[src/rtl/char_fsm_pkg.sv]
// Shared state encoding, ASCII constants and case-folding helper for the
// character sequence counter.
package char_fsm_pkg;

  typedef enum logic [1:0] {
    IDLE = 2'd0,
    RUN  = 2'd1,
    DONE = 2'd2
  } state_t;

  localparam logic [7:0] ASCII_HASH  = 8'h23;
  localparam logic [7:0] ASCII_QUERY = 8'h3F;
  localparam logic [7:0] ASCII_LC_A  = 8'h61;
  localparam logic [7:0] ASCII_LC_Z  = 8'h7A;
  localparam logic [7:0] ASCII_CASE  = 8'h20;

  // Width-agnostic up to 32 bits; callers size-cast to their character width.
  function automatic logic [31:0] fold_upper(input logic [31:0] c, input logic nocase);
    logic [31:0] r;
    r = c;
    if (nocase && (c >= 32'(ASCII_LC_A)) && (c <= 32'(ASCII_LC_Z)))
      r = c - 32'(ASCII_CASE);
    return r;
  endfunction

endpackage

[src/rtl/char_seq_counter_window.sv]
// Sliding character window: newest character enters at the LSB end, with a
// saturating fill count of valid characters held.
module char_window
  import char_fsm_pkg::*;
#(
  parameter int CHAR_W  = 8,
  parameter int PAT_LEN = 4
) (
  input  logic                           clk,
  input  logic                           shift,
  input  logic                           clear,
  input  logic [CHAR_W-1:0]              din,
  output logic [PAT_LEN*CHAR_W-1:0]      window,
  output logic [$clog2(PAT_LEN+1)-1:0]   fill,
  output logic                           full
);

  localparam int FILL_W = $clog2(PAT_LEN + 1);

  logic [PAT_LEN*CHAR_W-1:0] r_win;
  logic [FILL_W-1:0]         r_fill;

  always_ff @(posedge clk) begin
    if (clear) begin
      r_win  <= '0;
      r_fill <= '0;
    end else if (shift) begin
      r_win <= (PAT_LEN*CHAR_W)'({r_win, din});
      if (r_fill != FILL_W'(PAT_LEN))
        r_fill <= r_fill + FILL_W'(1);
    end
  end

  assign window = r_win;
  assign fill   = r_fill;
  assign full   = (r_fill == FILL_W'(PAT_LEN));

endmodule

[src/rtl/char_seq_counter.sv]
// Framed pattern counter: counts PATTERN occurrences between START_CHAR and
// END_CHAR with optional overlap, case folding and saturating count.
module char_seq_counter
  import char_fsm_pkg::*;
#(
  parameter int                           CHAR_W     = 8,
  parameter int                           PAT_LEN    = 4,
  parameter logic [PAT_LEN*CHAR_W-1:0]    PATTERN    = "BUAA",
  parameter int                           CNT_W      = 8,
  parameter int                           OVERLAP    = 1,
  parameter logic [CHAR_W-1:0]            START_CHAR = "#",
  parameter logic [CHAR_W-1:0]            END_CHAR   = "?"
) (
  input  logic              clk,
  input  logic              reset,
  input  logic [CHAR_W-1:0] in,
  input  logic              in_valid,
  input  logic              nocase,
  output logic [CNT_W-1:0]  cnt,
  output logic              match,
  output logic              busy,
  output logic              done,
  output logic              overflow
);

  localparam int FILL_W = $clog2(PAT_LEN + 1);

  for (genvar g = 0; g < PAT_LEN; g++) begin : g_pat_check
    if ((PATTERN[g*CHAR_W +: CHAR_W] == START_CHAR) ||
        (PATTERN[g*CHAR_W +: CHAR_W] == END_CHAR)) begin : g_bad
      $error("char_seq_counter: PATTERN contains a frame delimiter");
    end
  end

  state_t                    r_state, w_state_next;
  logic [CNT_W-1:0]          r_cnt;
  logic                      r_match, r_ovf;
  logic                      w_start, w_end, w_shift, w_hit, w_eq, w_full_next;
  logic                      w_win_clear, w_full;
  logic [PAT_LEN*CHAR_W-1:0] w_window, w_next_win;
  logic [FILL_W-1:0]         w_fill;

  char_window #(
    .CHAR_W (CHAR_W),
    .PAT_LEN(PAT_LEN)
  ) u_window (
    .clk   (clk),
    .shift (w_shift),
    .clear (w_win_clear),
    .din   (in),
    .window(w_window),
    .fill  (w_fill),
    .full  (w_full)
  );

  always_ff @(posedge clk) begin
    if (reset) r_state <= IDLE;
    else       r_state <= w_state_next;
  end

  always_comb begin
    w_state_next = r_state;
    w_start      = 1'b0;
    w_end        = 1'b0;
    w_shift      = 1'b0;
    if (in_valid) begin
      unique case (r_state)
        IDLE, DONE: begin
          if (in == START_CHAR) begin
            w_state_next = RUN;
            w_start      = 1'b1;
          end
        end
        RUN: begin
          if (in == START_CHAR) begin
            w_start = 1'b1;
          end else if (in == END_CHAR) begin
            w_state_next = DONE;
            w_end        = 1'b1;
          end else begin
            w_shift = 1'b1;
          end
        end
        default: w_state_next = IDLE;
      endcase
    end
  end

  // Compare against the window as it will be after this character shifts in,
  // so the match registers on the same edge the final character is sampled.
  assign w_next_win  = (PAT_LEN*CHAR_W)'({w_window, in});
  assign w_full_next = w_full || (w_fill == FILL_W'(PAT_LEN - 1));

  always_comb begin
    w_eq = 1'b1;
    for (int unsigned i = 0; i < PAT_LEN; i++) begin
      if (CHAR_W'(fold_upper(32'(w_next_win[i*CHAR_W +: CHAR_W]), nocase)) !=
          CHAR_W'(fold_upper(32'(PATTERN[i*CHAR_W +: CHAR_W]), nocase)))
        w_eq = 1'b0;
    end
  end

  always_comb begin
    w_hit       = w_shift && w_full_next && w_eq;
    w_win_clear = reset || w_start || w_end || (w_hit && (OVERLAP == 0));
  end

  always_ff @(posedge clk) begin
    if (reset) begin
      r_cnt   <= '0;
      r_match <= 1'b0;
      r_ovf   <= 1'b0;
    end else begin
      r_match <= w_hit;
      if (w_start) begin
        r_cnt <= '0;
        r_ovf <= 1'b0;
      end else if (w_hit) begin
        if (r_cnt == '1) r_ovf <= 1'b1;
        else             r_cnt <= r_cnt + CNT_W'(1);
      end
    end
  end

  assign cnt      = r_cnt;
  assign match    = r_match;
  assign overflow = r_ovf;
  assign busy     = (r_state == RUN);
  assign done     = (r_state == DONE);

endmodule

[config.mk]
export PLATFORM = asap7
export DESIGN_NAME = char_seq_counter
export DESIGN_NICKNAME = d
export VERILOG_FILES = /design/src/rtl/char_fsm_pkg.sv /design/src/rtl/char_seq_counter_window.sv /design/src/rtl/char_seq_counter.sv
export SDC_FILE = /design/constraint.sdc
export NUM_CORES = 1
export LEC_CHECK = 0
export BUFFER_PORTS_ARGS = -buffer_cell BUFx2_ASAP7_75t_R
export CAP_MARGIN = 30
export CORE_ASPECT_RATIO = 0.75
export CORE_MARGIN = 1
export CORE_UTILIZATION = 57
export CORNER = TC
export CTS_BUF_LIST = BUFx16f_ASAP7_75t_R
export CTS_CLUSTER_DIAMETER = 15
export DETAILED_ROUTE_END_ITERATION = 10
export PLACE_DENSITY = 0.91
export SETUP_SLACK_MARGIN = 15.0
export SKIP_CTS_REPAIR_TIMING = 1
export SYNTH_ARGS = -nofsm -noshare
export SYNTH_HDL_FRONTEND = slang
export SYNTH_SLANG_ARGS = --single-unit
[constraint.sdc]
# times in ps, capacitances in fF
create_clock -name clk -period 460 [get_ports clk]
set_input_delay 138 -clock clk [delete_from_list [all_inputs] [get_ports clk]]
set_output_delay 138 -clock clk [all_outputs]
set_load 1 [all_outputs]
==> results of run 1 <==
==> layout make-up <==
| class | instances | area, um2 | share of cell area |
|---|---|---|---|
| tap | 42 | 1.22 | 0.0388 |
| multi-input combinational | 132 | 13.5 | 0.429 |
| clock buffer | 6 | 1.92 | 0.0610 |
| sequential | 39 | 11.4 | 0.360 |
| clock inverter | 2 | 0.146 | 0.00462 |
| timing repair buffer | 25 | 1.85 | 0.0587 |
| inverter | 34 | 1.50 | 0.0476 |
==> layer usage <==
| layer | vias to the layer above | share of wire | global-route usage |
|---|---|---|---|
| M5 | 0 | 0.035 | 0.0239 |
| M4 | 19 | 0.12 | 0.0318 |
| M3 | 147 | 0.46 | 0.159 |
| M7 | - | 0 | 0 |
| M2 | 1010 | 0.38 | 0.178 |
| M1 | 776 | - | - |
| M6 | 0 | 0 | 0 |
==> kinds of logic after synthesis <==
logic type / after synthesis
XOR/XNOR: 1
flip-flops: 39
buffers and inverters: 43
AO/OA/AOI/OAI: 50
AND/OR/NAND/NOR: 81
==> cell usage after synthesis, types with 2 or more instances <==
| cell | count | area, um2 |
|---|---|---|
| OA211x2 | 25 | 2.92 |
| NOR3x1 | 3 | 0.481 |
| BUFx3 | 2 | 0.175 |
| INVx1 | 33 | 1.44 |
| NOR2x1 | 8 | 0.700 |
| OR4x1 | 7 | 0.714 |
| AO21x1 | 10 | 0.875 |
| AND2x2 | 7 | 0.612 |
| OR2x2 | 2 | 0.175 |
| AOI21x1 | 5 | 0.583 |
| OR5x1 | 2 | 0.233 |
| OR3x1 | 6 | 0.525 |
| NAND2x1 | 28 | 2.45 |
| DFFHQNx1 | 39 | 11.4 |
| BUFx2 | 7 | 0.510 |
| OA21x2 | 5 | 0.510 |
| AND4x1 | 4 | 0.408 |
| AND3x1 | 11 | 0.962 |
==> placed cells by master (no fill, tap or decap), types with 3 or more instances in the layout <==
master | synthesis | final
OR3x1 | 6 | 6
NOR2x1 | 8 | 8
BUFx16f | 0 | 6
AOI21x1 | 5 | 5
OA211x2 | 25 | 25
OA21x2 | 5 | 5
OR4x1 | 7 | 7
AO21x1 | 10 | 10
AND4x1 | 4 | 4
NAND2x1 | 28 | 28
DFFHQNx1 | 39 | 39
NOR3x1 | 3 | 3
AND2x2 | 7 | 7
AND3x1 | 11 | 11
BUFx2 | 7 | 23
INVx1 | 33 | 33
==> sequential cells by signal, summed over array words and instances (netlist names) <==
signal / flops
u_window.window: 24
cnt: 8
u_window.fill: 3
r_state: 2
match: 1
overflow: 1
==> power groups by stage <==
| stage | Combinational [uW] | Clock (uW) | Sequential [uW] |
|---|---|---|---|
| after floorplan | 3.82 | 0 | 104 |
| after global placement | 6.77 | 0 | 104 |
| after detailed placement | 6.91 | 0 | 104 |
| after CTS | 6.99 | 134 | 102 |
| after global routing | 7.33 | 138 | 102 |
| final | 7.06 | 134 | 102 |
==> stage by stage <==
stage | total power, uW | cells | cell area, um2 | hold WS (ps) | setup slack (ps)
floorplan | 108 | 214 | 27.1 | 54.4 | 118
global placement | 111 | 272 | 29.5 | 57.0 | 74.9
detailed placement | 111 | 272 | 29.5 | 57.2 | 73.5
CTS | 243 | 280 | 31.6 | 57.3 | 113
global route | 247 | 280 | 31.6 | 58.9 | 108
finish | 243 | 280 | 31.6 | 56.7 | 111
==> worst min path at each step <==
| stage | start | to | depth (start not counted) |
|---|---|---|---|
| final | cnt[7]$_SDFFE_PP0P_ | cnt[7]$_SDFFE_PP0P_ | 1 |
| after floorplan | cnt[7]$_SDFFE_PP0P_ | cnt[7]$_SDFFE_PP0P_ | 1 |
| after global routing | cnt[7]$_SDFFE_PP0P_ | cnt[7]$_SDFFE_PP0P_ | 1 |
| after detailed placement | cnt[7]$_SDFFE_PP0P_ | cnt[7]$_SDFFE_PP0P_ | 1 |
| after global placement | cnt[7]$_SDFFE_PP0P_ | cnt[7]$_SDFFE_PP0P_ | 1 |
| after CTS | cnt[7]$_SDFFE_PP0P_ | cnt[7]$_SDFFE_PP0P_ | 1 |
==> metrics, run 1 <==
First-pass DRT Iterations 3; XOR/XNOR Fraction of Synth Area 0.00592; Critical Path Source Type input pin; maximum VDD drop 3.12 mV; post-synthesis compound-gate area fraction 0.205; M3 wire length 224 um; Fill cells 222; yosys warns 1; CTS sink cnt 39; DIE WIDTH 9.96 um; number of global-route vias before repair 1805; sequential share of power 0.419; Worst Path Buf+Inv 2; Adder-Cell Fraction of Synth Area 0; Switching Power 47.5 uW; Mean Syn Cell Area 0.127 um2; final setup vio count 0; status completed; synthesized cell area 27.1 um2; P&R area growth vs syn 16.5%; Clock power frac 0.552; Worst Max-Slew Pin Slew 98.0 ps; largest family of logic cells by synthesized area simple AND/OR/NAND/NOR gates; critical path's slowest cell AND5x1; Tcrit/Tclk final 0.759; Fin. Hold Viols 0; Antenna Violating Nets Remaining 0; Int Power 196 uW; Crit Path Max Fanout 12; CP max stage delay 77 ps; Routed WL 485 um; cell family with most CP delay simple AND/OR/NAND/NOR gates; DR vias/cell 6.97; die height 7.97 um; Max-Cap Viols 0; CP dominant cell by count AND4x1; worst skew pair latency 41 ps; vias 1952; static leakage 0.0307 uW; sw frac 0.195; CTS buffer count 5; pin count of the biggest net entering global routing 28; fmax 2860 MHz; total global-route track usage 0.0803; proportion of layout cells with a drive suffix above 1 0.328; Setup CP Type input pin to register; Initial Utilization 0.606; Worst Setup SP in[5]; # rows 21; count of cell types in the netlist 28; worst reg2reg path startpoint u_window.fill[0]$_SDFFE_PP0P_; Post-Synthesis Cells 214; pwr/cell area 7710 nW/um2; IO Port Bufs 23; Worst EP required 486 ps; combinational power share 0.029; Crit. End Element register; Setup crit end overflow$_SDFFE_PP0P_; clk slew on worst S/H paths 11 ps; final core occ 0.706; diodes inserted 0; stages on the worst setup path 7; WL per Instance 1.73 um; Clock Skews 2.71 ps; R2R depth 6; GP Congestion 0.512; DRC 0; Top FF cell, synth DFFHQNx1; max-slew violation count 0; R2R setup slack 164 ps; Clock Tree Buf Depth 2; Initial DRC Count 34; simple-gate portion of the synthesized area 0.288; Seq cells post-synth 39; first-pass GRT wire length 795 um; Final HPWL DP 346 um; worst path cell trace BUFx2, INVx1, AND4x1, OA22x2, AND5x1, AND4x1, AO21x1; reg2reg end overflow$_SDFFE_PP0P_; CTS root buffer BUFx16f; area of the core 44.7 um2; Rel. slew slack 0.694; M4 wire len 57 um; Nets 249; fin crit period 349 ps; GRT overflow 0; min-delay worst type register to register; Die Area 79.4 um2; post-route setup TNS 0 ps; H-tree depth 2; CTS tree done; Net Count, Synth 226; Ports 24; CP arrival 375 ps; unrepaired setup endpoints after global routing false; FFs w/ async S/R, synth 0; sequential share of the synthesized area 0.420; wire length on M2 186 um
Note: power is estimated with default switching activity, not from simulation.
==> inputs of run 2 (changes only) <==
clock period = 340 ps   (was 460 ps; I/O delays follow)
==> metrics, run 2 (synthesis results as in run 1) <==
GRT overflow 0 (unchanged); Worst EP required 373 ps (-113 ps); Die Area 79.4 um2 (unchanged); maximum VDD drop 3.75 mV (+20%); worst path cell trace BUFx2, INVx1, AND5x2, AND2x2, AND3x1, NOR2x2, OA211x2; Critical Path Source Type input pin; Antenna Violating Nets Remaining 0 (unchanged); die height 7.97 um (unchanged); max-slew violation count 0 (unchanged); unrepaired setup endpoints after global routing false; Initial DRC Count 37 (+8.8%); DRC 0 (unchanged); hold path startpoint cnt[7]$_SDFFE_PP0P_; Nets 260 (+4.4%); static leakage 0.0331 uW (+7.7%); Final Instance Area 32.6 um2 (+3.2%); CP max stage delay 53 ps (-24 ps); Placed Cells 283 (+4.0%); Largest register FFs 24 (unchanged); worst reg2reg path startpoint cnt[1]$_SDFFE_PP0P_; Routed WL 480 um (-1.0%); DR vias/cell 6.79 (-2.7%); final setup vio count 0 (unchanged); total global-route track usage 0.0788 (-0.00146); status completed; Placed Area 30.6 um2 (+3.7%); Fill cells 218 (-1.8%); first-pass GRT wire length 782 um (-1.6%); fin crit period 296 ps; pwr/cell area 10000 nW/um2 (+30%); Setup CP Type input pin to register; min-delay worst type register to register; First-pass DRT Iterations 4 (+1); P&R area growth vs syn 20.2%; Crit. End Element register; Max-Cap Viols 0 (unchanged); H-tree depth 2 (unchanged); Tcrit/Tclk final 0.872; vias 1968 (+0.82%); Worst Path Buf+Inv 2 (unchanged); cell family with most CP delay simple AND/OR/NAND/NOR gates; Initial Utilization 0.606 (unchanged); worst skew pair latency 40 ps (about the same); fin worst setup slack 43.6 ps (-67.0 ps); Crit Path Max Fanout 27 (+15); WL per Instance 1.66 um (-4.4%); proportion of layout cells with a drive suffix above 1 0.355 (+0.0271); Rel. slew slack 0.767 (+0.0729); number of global-route vias before repair 1786 (-1.1%); Worst Max-Slew Pin Slew 74.7 ps (-23.3 ps); clk slew on worst S/H paths 10 ps (about the same); Clock Tree Buf Depth 2 (unchanged); CTS buffer count 5 (unchanged); area of the core 44.7 um2 (unchanged); GP Congestion 0.505 (-1.3%); Clock Skews 2.44 ps (-0.269 ps); commonest non-fill, non-tap cell in the layout DFFHQNx1; final non-filler cell total 290 (+3.6%); Final HPWL DP 347 um (+0.20%); IO Port Bufs 23 (unchanged); CTS tree done; worst slack, placed 7.62 ps (-65.8 ps); # rows 21 (unchanged); critical path's slowest cell OA211x2; Ports 24 (unchanged); fmax 3370 MHz; CTS root buffer BUFx16f; commonest non-fill, non-tap cells in the layout DFFHQNx1, INVx1, NAND2x1, OA211x2, BUFx2; diodes inserted 0 (unchanged); Worst Setup SP in[7]; Fin. Hold Viols 0 (unchanged); CP arrival 329 ps (-46 ps); post-route setup TNS 0 ps (unchanged); DIE WIDTH 9.96 um (unchanged); CTS sink cnt 39 (unchanged); register area 11.4 um2 (unchanged); pin count of the biggest net entering global routing 29 (+3.6%); area of the multi-input gates 13.5 um2 (unchanged)
run 2: layout make-up:
type                            count  share of cell area
Inverter                           34              0.0461
Clock buffer                        6              0.0591
Multi-Input combinational cell    132               0.416
Clock inverter                      1             0.00224
Timing Repair Buffer               36              0.0900
Sequential cell                    39               0.349
Tap cell                           42              0.0376
run 2: power by group:
part | switching, uW | internal [uW]
combinational | 5.91 | 3.92
clock | 56.0 | 123
sequential | 0.110 | 138
run 2: path summary, 6_finish.rpt:
path	endpoint	slack, ps	cells after the start
worst max-delay path	u_window.window[22]$_SDFFE_PP0P_	44	7
worst max register to register	cnt[1]$_SDFFE_PP0P_	54	7
worst min register to register	cnt[7]$_SDFFE_PP0P_	57	1
worst min-delay path	cnt[7]$_SDFFE_PP0P_	57	1
run 2: worst reg2reg max path, stage by stage (launching register included):
cell	delay, ps
DFFHQNx1	64
OR4x1	58
NOR2x1	20
OR4x1	41
NOR3x1	31
BUFx3	25
NAND2x1	10
AND3x1	26
run 2: per-layer routing:
metal  wire, um  global-route usage  share of wire
M7            0                   0              0
M6            0                   0              0
M5           18              0.0268          0.038
M4           53              0.0323           0.11
M3          212               0.141           0.44
M2          195               0.188           0.41
run 2: through the flow:
| step | utilization | power [uW] | hold slack (ps) |
|---|---|---|---|
| 2_1_floorplan | - | 146 | 54.4 |
| 3_3_place_gp | 0.684 | 151 | 56.2 |
| 3_5_place_dp | 0.684 | 151 | 56.5 |
| 4_1_cts | 0.729 | 328 | 56.6 |
| 5_1_grt | 0.729 | 332 | 60.0 |
| 6_report | 0.729 | 326 | 56.5 |
==> inputs of run 3 (changes only) <==
CORE_ASPECT_RATIO = 0.6   (was 0.75)
==> metrics, run 3 (synthesis results as in run 1) <==
total global-route track usage 0.0850 (+0.00620); final setup vio count 0 (unchanged); stages on the worst setup path 7 (unchanged); Max-Cap Viols 0 (unchanged); Clock Tree Buf Depth 2 (unchanged); Critical Path Source Type input pin; area of the multi-input gates 13.5 um2 (unchanged); GRT overflow 0 (unchanged); clk slew on worst S/H paths 10 ps (about the same); Antenna Violating Nets Remaining 0 (unchanged); worst skew pair latency 40 ps (about the same); Crit Path Max Fanout 27 (unchanged); WL per Instance 1.81 um (+9.3%); number of global-route vias before repair 1853 (+3.8%); cell family with most CP delay simple AND/OR/NAND/NOR gates; vias 2006 (+1.9%); commonest non-fill, non-tap cell in the layout DFFHQNx1; CTS root buffer BUFx16f; Routed WL 519 um (+8.1%); M3 wire length 227 um (+7.1%); Worst Path Buf+Inv 2 (unchanged); Worst Setup SP in[6]; fin crit period 302 ps (+5.18 ps); Placed Cells 279 (-1.4%); hold slack 56.9 ps (+0.419 ps); diodes inserted 0 (unchanged); Worst Max-Slew Pin Slew 80.1 ps (+5.47 ps); post-route setup TNS 0 ps (unchanged); CTS buffer count 5 (unchanged); pwr/cell area 9490 nW/um2 (-5.3%); Tcrit/Tclk final 0.887 (+0.0152); # rows 19 (-9.5%); total power 306 uW (-6.4%); final non-filler cell total 287 (-1.0%); R2R depth 7 (unchanged); Die Area 80.0 um2 (+0.77%); Initial Utilization 0.597 (-0.00973); First-pass DRT Iterations 3 (-1); CP arrival 334 ps (+5 ps); Ports 24 (unchanged); DIE WIDTH 10.9 um (+9.4%); proportion of layout cells with a drive suffix above 1 0.349 (-0.00544); Clock Skews 2.40 ps (-0.0373 ps); wire length on M2 216 um (+11%); critical path's slowest cell OA211x2; fmax 3320 MHz (-1.7%); area of the core 45.4 um2 (+1.6%); CTS sink cnt 39 (unchanged); Worst EP required 372 ps (about the same); Rel. slew slack 0.750 (-0.0171); Fin. Hold Viols 0 (unchanged); static leakage 0.0326 uW (-1.5%); DR vias/cell 6.99 (+3.0%); CP max stage delay 55 ps (+2 ps); Largest register FFs 24 (unchanged); die height 7.34 um (-7.9%); min-delay worst type register to register; max-slew violation count 0 (unchanged); DRC 0 (unchanged); Crit. End Element register; IO Port Bufs 23 (unchanged); M4 wire len 59 um (+11%); CTS tree done; Initial DRC Count 57 (+54%); pin count of the biggest net entering global routing 29 (unchanged); Nets 260 (unchanged); hold path depth 1 (unchanged); Fill cells 217 (-0.46%); status completed; worst reg2reg path startpoint cnt[1]$_SDFFE_PP0P_; maximum VDD drop 4.39 mV (+17%); Placed Area 30.5 um2 (-0.38%); Final Instance Area 32.2 um2 (-1.1%); Final HPWL DP 378 um (+8.9%); worst path cell trace BUFx2, INVx1, AND5x2, AND2x2, AND3x1, NOR2x2, OA211x2; hold path startpoint cnt[7]$_SDFFE_PP0P_; commonest non-fill, non-tap cells in the layout DFFHQNx1, INVx1, NAND2x1, OA211x2, BUFx2; P&R area growth vs syn 18.8%; GP Congestion 0.496 (-1.7%); unrepaired setup endpoints after global routing false; Setup CP Type input pin to register; register area 11.4 um2 (unchanged); first-pass GRT wire length 844 um (+7.9%); H-tree depth 2 (unchanged)
[run 3: changes by cell type in the layout (fill, tap and decap cells not counted)]
cell	previous run	this run
INVx1	33	35
BUFx16f	6	5
INVx3	1	0
INVx2	1	2
[run 3: report_power, final]
part | total, uW | switching (uW) | internal [uW]
clock | 158 | 54.4 | 103
sequential | 138 | 0.112 | 138
combinational | 10.1 | 6.12 | 3.93
[run 3: layout make-up]
class | instances | share of cell area
inverter | 34 | 0.0466
clock inverter | 3 | 0.00453
sequential | 39 | 0.353
clock buffer | 5 | 0.0498
multi-input combinational | 132 | 0.421
tap | 38 | 0.0344
timing repair buffer | 36 | 0.0910
[run 3: metrics by stage]
stage	setup WS, ps	utilization
final	38.5	0.709
after global routing	33.8	0.709
after CTS	44.8	0.709
after detailed placement	5.25	0.670
after global placement	9.34	0.670
after floorplan	34.1	-
[run 3: path summary, 6_finish.rpt]
kind	endpoint	slack (ps)
hold reg to reg	cnt[7]$_SDFFE_PP0P_	57
hold / removal	cnt[7]$_SDFFE_PP0P_	57
setup reg to reg	cnt[4]$_SDFFE_PP0P_	50
setup / recovery	u_window.window[22]$_SDFFE_PP0P_	38
[run 3: per-layer routing]
| metal | track usage | vias to the layer above | part of all wire |
|---|---|---|---|
| M3 | 0.158 | 127 | 0.44 |
| M5 | 0.0261 | 0 | 0.029 |
| M2 | 0.195 | 1059 | 0.42 |
| M6 | 0 | 0 | 0 |
| M7 | 0 | - | 0 |
| M1 | - | 798 | - |
| M4 | 0.0356 | 22 | 0.11 |
